===== src/rtl/seq_pkg.sv =====
// Shared definitions for the serial sequence transmitter and the bit-serial detectors.
// Holds the transmitter state encoding and the reference 1011 pattern.
package seq_pkg;

    typedef enum logic [1:0] {
        IDLE  = 2'd0,
        SHIFT = 2'd1,
        PAR   = 2'd2,
        GAP   = 2'd3
    } seq_tx_state_t;

    localparam logic [3:0] SEQ_PAT_1011 = 4'b1011;
    localparam int         SEQ_PAT_LEN  = 4;

    // GAP_CYCLES is bounded to 0..15, so the dwell counter never needs more than 4 bits.
    localparam int         SEQ_GAP_W    = 4;

endpackage


===== src/rtl/seq_tx_gap_cnt.sv =====
// Loadable down-counter for the inter-word idle dwell.
// tc_o flags the final dwell cycle (count of one).
module seq_tx_gap_cnt
    import seq_pkg::*;
#(
    parameter int W = SEQ_GAP_W
) (
    input  logic         clk,
    input  logic         reset_n,
    input  logic         load_i,
    input  logic [W-1:0] load_val_i,
    input  logic         en_i,
    output logic         tc_o
);

    logic [W-1:0] cnt_q;

    always_ff @(posedge clk or negedge reset_n) begin
        if (!reset_n) begin
            cnt_q <= '0;
        end else if (load_i) begin
            cnt_q <= load_val_i;
        end else if (en_i && (cnt_q != '0)) begin
            cnt_q <= cnt_q - 1'b1;
        end
    end

    assign tc_o = (cnt_q == W'(1));

endmodule


===== src/rtl/seq_tx_serializer.sv =====
// MSB-first serial word transmitter with per-word length and an optional idle gap.
// Define SEQ_TX_PARITY_EN to append an even-parity bit after each word.
module seq_tx_serializer
    import seq_pkg::*;
#(
    parameter int WIDTH      = 8,
    parameter int LEN_W      = $clog2(WIDTH + 1),
    parameter int GAP_CYCLES = 0
) (
    input  logic             clk,
    input  logic             reset_n,
    input  logic             in_valid,
    output logic             in_ready,
    input  logic [WIDTH-1:0] in_data,
    input  logic [LEN_W-1:0] in_len,
    output logic             out_bit,
    output logic             out_valid,
    output logic             out_last,
    output logic             busy
);

    // state | meaning
    // IDLE  | waiting for a word, in_ready high
    // SHIFT | one data bit per cycle, MSB of the length field first
    // PAR   | single even-parity bit (parity build only)
    // GAP   | out_valid low for GAP_CYCLES cycles

    localparam logic [LEN_W-1:0]     WIDTH_L = LEN_W'(WIDTH);
    localparam logic [SEQ_GAP_W-1:0] GAP_LD  = SEQ_GAP_W'(GAP_CYCLES);
    localparam bit                   GAP_EN  = (GAP_CYCLES > 0);
`ifdef SEQ_TX_PARITY_EN
    localparam bit                   PAR_EN  = 1'b1;
`else
    localparam bit                   PAR_EN  = 1'b0;
`endif

    seq_tx_state_t    state_q;
    logic [WIDTH-1:0] sh_q;
    logic [LEN_W-1:0] cnt_q;
    logic             out_bit_q;
    logic             out_valid_q;
    logic             out_last_q;
`ifdef SEQ_TX_PARITY_EN
    logic             par_q;
`endif

    logic [LEN_W-1:0] eff_len;
    logic [WIDTH-1:0] aligned;
    logic             gap_load;
    logic             gap_tc;

    always_comb begin
        eff_len = ((in_len == '0) || (in_len > WIDTH_L)) ? WIDTH_L : in_len;
        aligned = in_data << (WIDTH_L - eff_len);
    end

`ifdef SEQ_TX_PARITY_EN
    assign gap_load = (state_q == PAR);
`else
    assign gap_load = (state_q == SHIFT) && (cnt_q == LEN_W'(1));
`endif

    seq_tx_gap_cnt #(.W(SEQ_GAP_W)) u_gap_cnt (
        .clk        (clk),
        .reset_n    (reset_n),
        .load_i     (gap_load),
        .load_val_i (GAP_LD),
        .en_i       (state_q == GAP),
        .tc_o       (gap_tc)
    );

    // The first bit is registered on the accepting edge; sh_q then holds only the
    // bits still to come and cnt_q counts the bit on the wire plus those remaining.
    always_ff @(posedge clk or negedge reset_n) begin
        if (!reset_n) begin
            state_q     <= IDLE;
            sh_q        <= '0;
            cnt_q       <= '0;
            out_bit_q   <= 1'b0;
            out_valid_q <= 1'b0;
            out_last_q  <= 1'b0;
`ifdef SEQ_TX_PARITY_EN
            par_q       <= 1'b0;
`endif
        end else begin
            case (state_q)
                IDLE: begin
                    if (in_valid) begin
                        state_q     <= SHIFT;
                        sh_q        <= aligned << 1;
                        cnt_q       <= eff_len;
                        out_bit_q   <= aligned[WIDTH-1];
                        out_valid_q <= 1'b1;
                        out_last_q  <= !PAR_EN && (eff_len == LEN_W'(1));
`ifdef SEQ_TX_PARITY_EN
                        par_q       <= aligned[WIDTH-1];
`endif
                    end
                end
                SHIFT: begin
                    if (cnt_q > LEN_W'(1)) begin
                        sh_q       <= sh_q << 1;
                        cnt_q      <= cnt_q - 1'b1;
                        out_bit_q  <= sh_q[WIDTH-1];
                        out_last_q <= !PAR_EN && (cnt_q == LEN_W'(2));
`ifdef SEQ_TX_PARITY_EN
                        par_q      <= par_q ^ sh_q[WIDTH-1];
`endif
                    end else begin
                        cnt_q <= '0;
`ifdef SEQ_TX_PARITY_EN
                        state_q     <= PAR;
                        out_bit_q   <= par_q;
                        out_valid_q <= 1'b1;
                        out_last_q  <= 1'b1;
`else
                        state_q     <= GAP_EN ? GAP : IDLE;
                        out_bit_q   <= 1'b0;
                        out_valid_q <= 1'b0;
                        out_last_q  <= 1'b0;
`endif
                    end
                end
                PAR: begin
                    state_q     <= GAP_EN ? GAP : IDLE;
                    out_bit_q   <= 1'b0;
                    out_valid_q <= 1'b0;
                    out_last_q  <= 1'b0;
                end
                GAP: begin
                    if (gap_tc) begin
                        state_q <= IDLE;
                    end
                end
                default: begin
                    state_q <= IDLE;
                end
            endcase
        end
    end

    assign in_ready  = (state_q == IDLE);
    assign busy      = (state_q != IDLE);
    assign out_bit   = out_bit_q;
    assign out_valid = out_valid_q;
    assign out_last  = out_last_q;

endmodule


===== config.mk =====
export PLATFORM = asap7
export DESIGN_NAME = seq_tx_serializer
export DESIGN_NICKNAME = d
export VERILOG_FILES = /design/src/rtl/seq_pkg.sv /design/src/rtl/seq_tx_gap_cnt.sv /design/src/rtl/seq_tx_serializer.sv
export SDC_FILE = /design/constraint.sdc
export NUM_CORES = 1
export LEC_CHECK = 0
export BUFFER_PORTS_ARGS = -buffer_cell BUFx2_ASAP7_75t_R
export CORE_UTILIZATION = 60
export CORNER = BC
export DETAILED_ROUTE_END_ITERATION = 10
export PLACE_DENSITY_LB_ADDON = 0.25
export SLEW_MARGIN = 20
export SYNTH_ARGS = -nofsm -noshare
export SYNTH_HDL_FRONTEND = slang
export SYNTH_HIERARCHICAL = 1
export SYNTH_MINIMUM_KEEP_SIZE = 0
export SYNTH_SLANG_ARGS = --single-unit

===== constraint.sdc =====
# times in ps, capacitances in fF
create_clock -name clk -period 365 [get_ports clk]
set_input_delay 18.25 -clock clk [delete_from_list [all_inputs] [get_ports clk]]
set_output_delay 18.25 -clock clk [all_outputs]
set_load 10 [all_outputs]

==> metrics.yaml, run 1 <==
initial_core_util: 0.645
drtIter0Drc: 55
worst_slack_ps: 155
clk-insertion-delay-late_ps: 31
regArea_um2: 5.31
pre_cts_slack_ps: 159
cp_slowest_cell: "DFFASRHQNx1"
cp_top_family: "simple AND/OR/NAND/NOR gates"
hold_viol: 0
crit_top_cell: "NOR2x2"
m2_length_um: 107
netlist_area_um2: 15.9
worst_setup_path_end_kind: "register"
n_antenna_cell: 0
detail_route.wirelength_um: 311
rsz0062_at_grt: "no"
drive_gt1_frac: 0.373
route.m3.wl_um: 153
crit_arrival_ps: 238
worstPathCellList: "NOR2x2, NOR2x2, INVx6, OA211x2, OR3x2"
leakagePower_nw: 9.64
grt_start_max_net_pins: 15
fp.coreArea_um2: 24.7
power_density_nw_per_um2: 21500
layout_commonest_cell: "BUFx2"
worstHoldPathType: "input pin to async pin"
synth_flop_cell: "DFFASRHQNx1"
hpwl_um: 261
whs_ps: 1.49
tritoncts: "built"
multi_input_area_um2: 9.29
critical_path.max_fanout: 13
chipWidth_um: 7.15
pin_count: 20
syn2layout_area_growth_pct: 17.0
setup_viol: 0
path_class: "register to register"
grt_pass1_vias: 1233
drc: 0
startpoint: "out_valid$_DFFE_PN0P_"
wl_m4_um: 40
routed_via_density: 6.70
wl_per_cell_um: 1.65
max_stage_delay_ps: 80
worstSetupStartpointType: "register"
cts_hold_buf: 1
nFillCells: 139
setup_tns_ps: 0
cts_setup_buffers: 0
max-cap-violations: 0
max_slew_margin: 0.711
syn_inst: 123
worst_pin_slew_ps: 92.6
cts_resized: 0
rows: 18
cp_num_buf_inv: 1
slew_viol_final: 0
most-common-layout-cells: "BUFx2, DFFASRHQNx1, TIEHIx1"
grt_remaining_overflow: 0
finalNetCount: 170
cts.sinks: 14
period_needed_ps: 210
clk_pin_slew_ps: 17
outcome: "finished, final reports clean"
route.antenna.remaining_nets: 0
cts_buffers: 3
fmax_mhz: 4760
reg2reg_from: "out_valid$_DFFE_PN0P_"
first_pass_iters: 3
required_ps: 393
synth_cell_type_count: 31
yosysWarnings: 32
cts_root_buffer: "BUFx2"
place.gp.congestion: 0.534
die_area_um2: 51.1
cts_buffer_depth: 2
dr_total_vias: 1266
htree_levels: 1
io_buffer_count: 19
grt_first_pass_wirelength_um: 539
track_usage: 0.0826
ir_worst_vdd_uv: 10000
die_h_um: 7.15
fin_skew_ps: 2.92
postSynth.asyncResetShare: 1.00
avgSynthCellArea_um2: 0.129
ys_ff_latch: 14
final_util: 0.754
ys_seq_area_frac: 0.334
period_share: 0.575
[layout make-up]
class                   instances  share of cell area
repair buffers                 20              0.0784
well taps                      36              0.0564
clock buffers                   3              0.0118
tie cells                      14              0.0329
flip-flops and latches         14               0.285
multi-input cells              90               0.499
inverters                      12              0.0361
[layer usage]
metal,track usage,share of wire,up-vias
M1,-,-,492
M2,0.182,0.34,668
M3,0.168,0.49,96
M4,0.0273,0.13,10
M5,0.0262,0.032,0
M6,0,0,0
M7,0,0,-
[power breakdown]
group | switching [mW] | internal (mW)
Clock | 0.0174 | 0.0112
Combinational | 0.135 | 0.106
Sequential | 0.0313 | 0.100
Total | 0.184 | 0.217
[per-stage QoR]
stage	area [µm²]	cells	total power, mW
finish	18.6	189	0.401
global route	18.6	189	0.414
CTS	18.6	189	0.400
detailed placement	18.3	185	0.373
global placement	18.3	185	0.370
floorplan	16.5	136	0.342
[synth_stat cells (2+ instances only)]
| master | number | area, µm² |
|---|---|---|
| INVx1 | 9 | 0.394 |
| XNOR2x2 | 2 | 0.321 |
| OR3x1 | 9 | 0.787 |
| NAND2x1 | 9 | 0.787 |
| OR3x2 | 2 | 0.204 |
| DFFASRHQNx1 | 14 | 5.31 |
| AND3x2 | 2 | 0.204 |
| OA21x2 | 10 | 1.02 |
| AND3x1 | 8 | 0.700 |
| AO21x1 | 11 | 0.962 |
| NOR2x1 | 3 | 0.262 |
| AO32x1 | 10 | 1.17 |
| AND2x2 | 6 | 0.525 |
| OR2x2 | 2 | 0.175 |
| AND4x1 | 4 | 0.408 |
| BUFx3 | 2 | 0.175 |
| BUFx4f | 3 | 0.350 |
| NOR2x2 | 3 | 0.437 |
| AOI21x1 | 2 | 0.233 |
[registers in the layout, indices dropped and copies added (netlist names)]
signal	cells
out_last	1
sh_q	7
out_valid	1
cnt_q	4
out_bit	1
[kinds of logic after synthesis]
| family | share of synthesized area |
|---|---|
| compound gates | 0.274 |
| simple gates | 0.290 |
| other cells | 0.00275 |
| flops | 0.334 |
| buf+inv | 0.0797 |
| xor+xnor | 0.0202 |
[final timing paths]
path / endpoint / slack (ps) / cells after the start
max in group asynchronous: out_valid$_DFFE_PN0P_ / 352 / 2
worst max register to register: out_bit$_DFFE_PN0P_ / 155 / 5
worst min-delay path: sh_q[6]$_DFFE_PN0P_ / 1 / 2
worst min register to register: sh_q[2]$_DFFE_PN0P_ / 43 / 1
min in group clk: sh_q[1]$_DFFE_PN0P_ / 13 / 3
worst max-delay path: out_bit$_DFFE_PN0P_ / 155 / 5
Note: power is estimated with default switching activity, not from simulation.
==> run 2: changes to the inputs <==
--- a/config.mk
+++ b/config.mk
@@ -6,7 +6,7 @@
 export NUM_CORES = 1
 export LEC_CHECK = 0
 export BUFFER_PORTS_ARGS = -buffer_cell BUFx2_ASAP7_75t_R
-export CORE_UTILIZATION = 60
+export CORE_UTILIZATION = 56
 export CORNER = BC
 export DETAILED_ROUTE_END_ITERATION = 10
 export PLACE_DENSITY_LB_ADDON = 0.25
==> constraint.sdc (replaced) <==
# times in ps, capacitances in fF
create_clock -name clk -period 215 [get_ports clk]
set_input_delay 10.75 -clock clk [delete_from_list [all_inputs] [get_ports clk]]
set_output_delay 10.75 -clock clk [all_outputs]
set_load 10 [all_outputs]
==> run 2 against run 1 <==
- register-to-register slack worse by 130 ps
- sequential share of layout area decreased by 0.59 points
- hold slack better by 1.6 ps
- power rose by 76%
- fmax up 9.8%
- routed wire length down 0.32%
- critical path type unchanged
- critical endpoint unchanged
- largest cell class unchanged
- highest routed layer unchanged
==> metrics.yaml, run 2 (synthesized netlist as in run 1, its figures left out) <==
drc: 0
cp_slowest_cell: "DFFASRHQNx1"
setup_viol: 0
pin_count: 20
cp_num_buf_inv: 1
clk_pin_slew_ps: 20
power_density_nw_per_um2: 37200
path_class: "register to register"
n_antenna_cell: 0
layout_commonest_cell: "BUFx2"
max-cap-violations: 0
io_buffer_count: 19
grt_remaining_overflow: 0
drtIter0Drc: 21
worst_setup_path_end_kind: "register"
period_share: 0.889
rows: 19
hold_viol: 0
track_usage: 0.0789
regArea_um2: 5.31
outcome: "finished, final reports clean"
drive_gt1_frac: 0.385
initial_core_util: 0.586
grt_start_max_net_pins: 15
worstSetupStartpointType: "register"
leakagePower_nw: 9.89
hpwl_um: 256
grt_pass1_vias: 1190
routed_via_density: 6.66
worst_pin_slew_ps: 45.9
fmax_mhz: 5230
cp_top_family: "simple AND/OR/NAND/NOR gates"
grt_first_pass_wirelength_um: 520
largest_reg_flops: 7
final_util: 0.700
fin_skew_ps: 3.26
route.antenna.remaining_nets: 0
worstPathCellList: "AND3x2, NOR2x2, NOR2x2, INVx6, OA211x2, OR3x2"
cts_buffer_depth: 2
first_pass_iters: 3
place.gp.congestion: 0.492
ir_worst_vdd_uv: 20800
worstHoldPathType: "input pin to async pin"
max_stage_delay_ps: 55
required_ps: 244
chipWidth_um: 7.33
top_regs: "sh_q: 7 flops, cnt_q: 4 flops"
crit_top_cell: "NOR2x2"
multi_input_area_um2: 9.29
setup_tns_ps: 0
clk-insertion-delay-late_ps: 32
wl_per_cell_um: 1.60
critical_path.max_fanout: 9
regMostFlops: "sh_q"
instances_no_fill: 194
dr_total_vias: 1293
cts_root_buffer: "BUFx2"
die_area_um2: 53.7
syn2layout_area_growth_pct: 19.4
cts_buffers: 3
nFillCells: 159
fp.coreArea_um2: 27.1
die_h_um: 7.33
dpl.cell_count: 188
slew_viol_final: 0
most-common-layout-cells: "BUFx2, DFFASRHQNx1, TIEHIx1"
cts.sinks: 14
htree_levels: 1
finalNetCount: 172
tritoncts: "built"
rsz0062_at_grt: "no"
crit_arrival_ps: 220
period_needed_ps: 191
max_slew_margin: 0.857
detail_route.wirelength_um: 310
## run 2: worst paths after layout
path,start,to,slack (ps),depth (start not counted)
max,cnt_q[2]$_DFFE_PN0P_,out_bit$_DFFE_PN0P_,24,6
max in group asynchronous,reset_n,out_last$_DFFE_PN0P_,199,3
min,reset_n,sh_q[5]$_DFFE_PN0P_,3,3
min in group clk,in_data[0],sh_q[1]$_DFFE_PN0P_,3,3
min reg2reg,sh_q[2]$_DFFE_PN0P_,sh_q[2]$_DFFE_PN0P_,42,1
max reg2reg,cnt_q[2]$_DFFE_PN0P_,out_bit$_DFFE_PN0P_,24,6
## run 2: final cells by class
type | count | share of cell area
Clock buffer | 4 | 0.0207
Inverter | 12 | 0.0353
Multi-Input combinational cell | 90 | 0.489
Sequential cell | 14 | 0.279
Tap cell | 38 | 0.0583
Tie cell | 14 | 0.0322
Timing Repair Buffer | 22 | 0.0852
## run 2: per-layer routing
metal  vias to the layer above  routed length [µm]  share of wire  GRT usage
M3                          80                 159           0.51      0.166
M5                           0                  13          0.042     0.0329
M6                           0                   0              0          0
M4                          10                  33           0.11     0.0250
M1                         497                   -              -          -
M2                         706                 104           0.34      0.162
M7                           -                   0              0          0
## run 2: power by group
group          switching [mW]  internal (mW)  total (mW)
Sequential             0.0396          0.170       0.209
Clock                  0.0320         0.0396      0.0716
Combinational           0.243          0.182       0.426
Total                   0.315          0.392       0.707
## run 2: repair_timing
item | in CTS | in global routing
endpoints found under the hold margin | 14 | 0
gates resized for setup | 0 | 0
setup buffers | 0 | 0
hold buffers | 2 | 0
## run 2: worst min-delay path, delay by kind of cell
kind	cells	cell delay, ps
buffers and inverters	3	47
## run 2: metrics by stage
step / worst slack, ps / hold slack [ps] / instance area (µm²) / power [mW]
after global routing: 20.4 / 2.10 / 19.0 / 0.728
after detailed placement: 26.5 / 15.0 / 18.5 / 0.635
final: 23.8 / 3.10 / 19.0 / 0.707
after CTS: 25.4 / 2.71 / 19.0 / 0.705
after global placement: 29.6 / 15.3 / 18.5 / 0.631
after floorplan: 13.4 / -6.15 / 16.5 / 0.581
==> run 3: changes to the inputs <==
--- a/config.mk
+++ b/config.mk
@@ -6,10 +6,11 @@
 export NUM_CORES = 1
 export LEC_CHECK = 0
 export BUFFER_PORTS_ARGS = -buffer_cell BUFx2_ASAP7_75t_R
+export CORE_MARGIN = 0.5
 export CORE_UTILIZATION = 56
 export CORNER = BC
 export DETAILED_ROUTE_END_ITERATION = 10
-export PLACE_DENSITY_LB_ADDON = 0.25
+export PLACE_DENSITY = 0.88
 export SLEW_MARGIN = 20
 export SYNTH_ARGS = -nofsm -noshare
 export SYNTH_HDL_FRONTEND = slang
==> run 3 against run 2 <==
- critical endpoint unchanged
- non-clock buffer count rose by 1
- count of clock-buffer cells in the layout unchanged
- hold slack improved by 0.73 ps
- clock skew decreased by 1.3 ps
- fmax rose by 2.6%
- critical path type unchanged
- sequential power about the same
- die area is 25% lower
- flip-flop and latch count did not move
- cell area up 0.46%
- first-iteration DRC count rose to 2.7 times the previous value
- register-to-register slack improved by 5 ps
- largest power group unchanged
==> metrics.yaml, run 3 (synthesized netlist as in run 1, its figures left out) <==
max_slew_margin: 0.832
drive_gt1_frac: 0.389
largest_reg_flops: 7
required_ps: 243
power_density_nw_per_um2: 37500
grt_remaining_overflow: 0
cts_root_buffer: "BUFx2"
cp_top_family: "simple AND/OR/NAND/NOR gates"
crit_arrival_ps: 214
worst_setup_path_end_kind: "register"
nFillCells: 142
leakagePower_nw: 9.98
rsz0062_at_grt: "no"
most-common-layout-cells: "BUFx2, DFFASRHQNx1, TIEHIx1"
chipWidth_um: 6.33
track_usage: 0.104
drc: 0
worst_pin_slew_ps: 53.8
slew_viol_final: 0
cts.sinks: 14
route.antenna.remaining_nets: 0
finalInstanceArea_um2: 19.1
setup_tns_ps: 0
tritoncts: "built"
drtIter0Drc: 57
max_stage_delay_ps: 64
clk-insertion-delay-late_ps: 31
period_needed_ps: 186
layout_commonest_cell: "BUFx2"
cts_buffer_depth: 2
die_h_um: 6.33
worstHoldPathType: "input pin to async pin"
max-cap-violations: 0
fp.coreArea_um2: 26.9
first_pass_iters: 4
hpwl_um: 257
detail_route.wirelength_um: 320
grt_pass1_vias: 1192
cp_num_buf_inv: 1
regMostFlops: "sh_q"
path_class: "register to register"
cp_slowest_cell: "DFFASRHQNx1"
critical_path.max_fanout: 8
top_regs: "sh_q: 7 flops, cnt_q: 4 flops"
setup_viol: 0
routed_via_density: 6.59
initial_core_util: 0.592
place.gp.congestion: 0.502
dr_total_vias: 1286
hold_viol: 0
n_antenna_cell: 0
clk_pin_slew_ps: 19
syn2layout_area_growth_pct: 20.0
fin_skew_ps: 1.97
grt_start_max_net_pins: 15
fmax_mhz: 5370
worstPathCellList: "AND2x2, NOR2x2, INVx6, OA211x2, OR3x2"
whs_ps: 3.82
outcome: "finished, final reports clean"
ir_worst_vdd_uv: 20700
cts_buffers: 3
worstSetupStartpointType: "register"
cts_setup_buffers: 0
die_area_um2: 40.1
htree_levels: 1
wl_per_cell_um: 1.64
dpl-instance-area_um2: 18.5
finalNetCount: 173
period_share: 0.867
grt_first_pass_wirelength_um: 536
io_buffer_count: 19
rows: 19
pin_count: 20
==> run 3: layout make-up <==
cell class | count | area [µm²] | share of cell area
Inverter | 12 | 0.671 | 0.0351
Tie cell | 14 | 0.612 | 0.0321
Multi-Input combinational cell | 90 | 9.29 | 0.487
Timing Repair Buffer | 23 | 1.71 | 0.0894
Clock buffer | 4 | 0.394 | 0.0206
Sequential cell | 14 | 5.31 | 0.278
Tap cell | 38 | 1.11 | 0.0581
==> run 3: path summary, 6_finish.rpt <==
kind	from	cells past startpoint	slack [ps]	to
setup reg to reg	out_valid$_DFFE_PN0P_	5	29	out_bit$_DFFE_PN0P_
hold / removal	reset_n	3	4	sh_q[4]$_DFFE_PN0P_
min in group clk	in_data[0]	3	4	sh_q[1]$_DFFE_PN0P_
setup / recovery	out_valid$_DFFE_PN0P_	5	29	out_bit$_DFFE_PN0P_
max in group asynchronous	reset_n	3	199	cnt_q[1]$_DFFE_PN0P_
hold reg to reg	sh_q[2]$_DFFE_PN0P_	1	43	sh_q[2]$_DFFE_PN0P_
==> run 3: timing repair <==
action                                  4_1_cts  5_1_grt
resized for setup                             0        0
hold buffers                                  2        0
endpoints found under the setup margin        0        0
endpoints found under the hold margin        14        0
==> run 3: worst min-delay path: stages <==
cell,delay (ps)
BUFx2,10
BUFx2,12
BUFx2,26
==> run 3: routing by layer <==
layer,track usage,vias up,wire [µm]
M4,0.0217,9,26
M6,0,0,0
M2,0.214,697,108
M1,-,499,-
M5,0.0383,0,9
M3,0.229,81,177
M7,0,-,0
==> run 3: where the power goes <==
group,total (mW),switching (mW),internal [mW]
Clock,0.0724,0.0328,0.0396
Combinational,0.432,0.246,0.187
Sequential,0.212,0.0418,0.170
==> run 3: metrics by stage <==
stage / worst slack [ps] / utilization / instances / power (mW)
floorplan: 13.4 / - / 136 / 0.581
global placement: 36.7 / 0.690 / 189 / 0.636
detailed placement: 34.7 / 0.690 / 189 / 0.641
CTS: 31.5 / 0.710 / 195 / 0.713
global route: 25.6 / 0.710 / 195 / 0.732
finish: 28.6 / 0.710 / 195 / 0.716
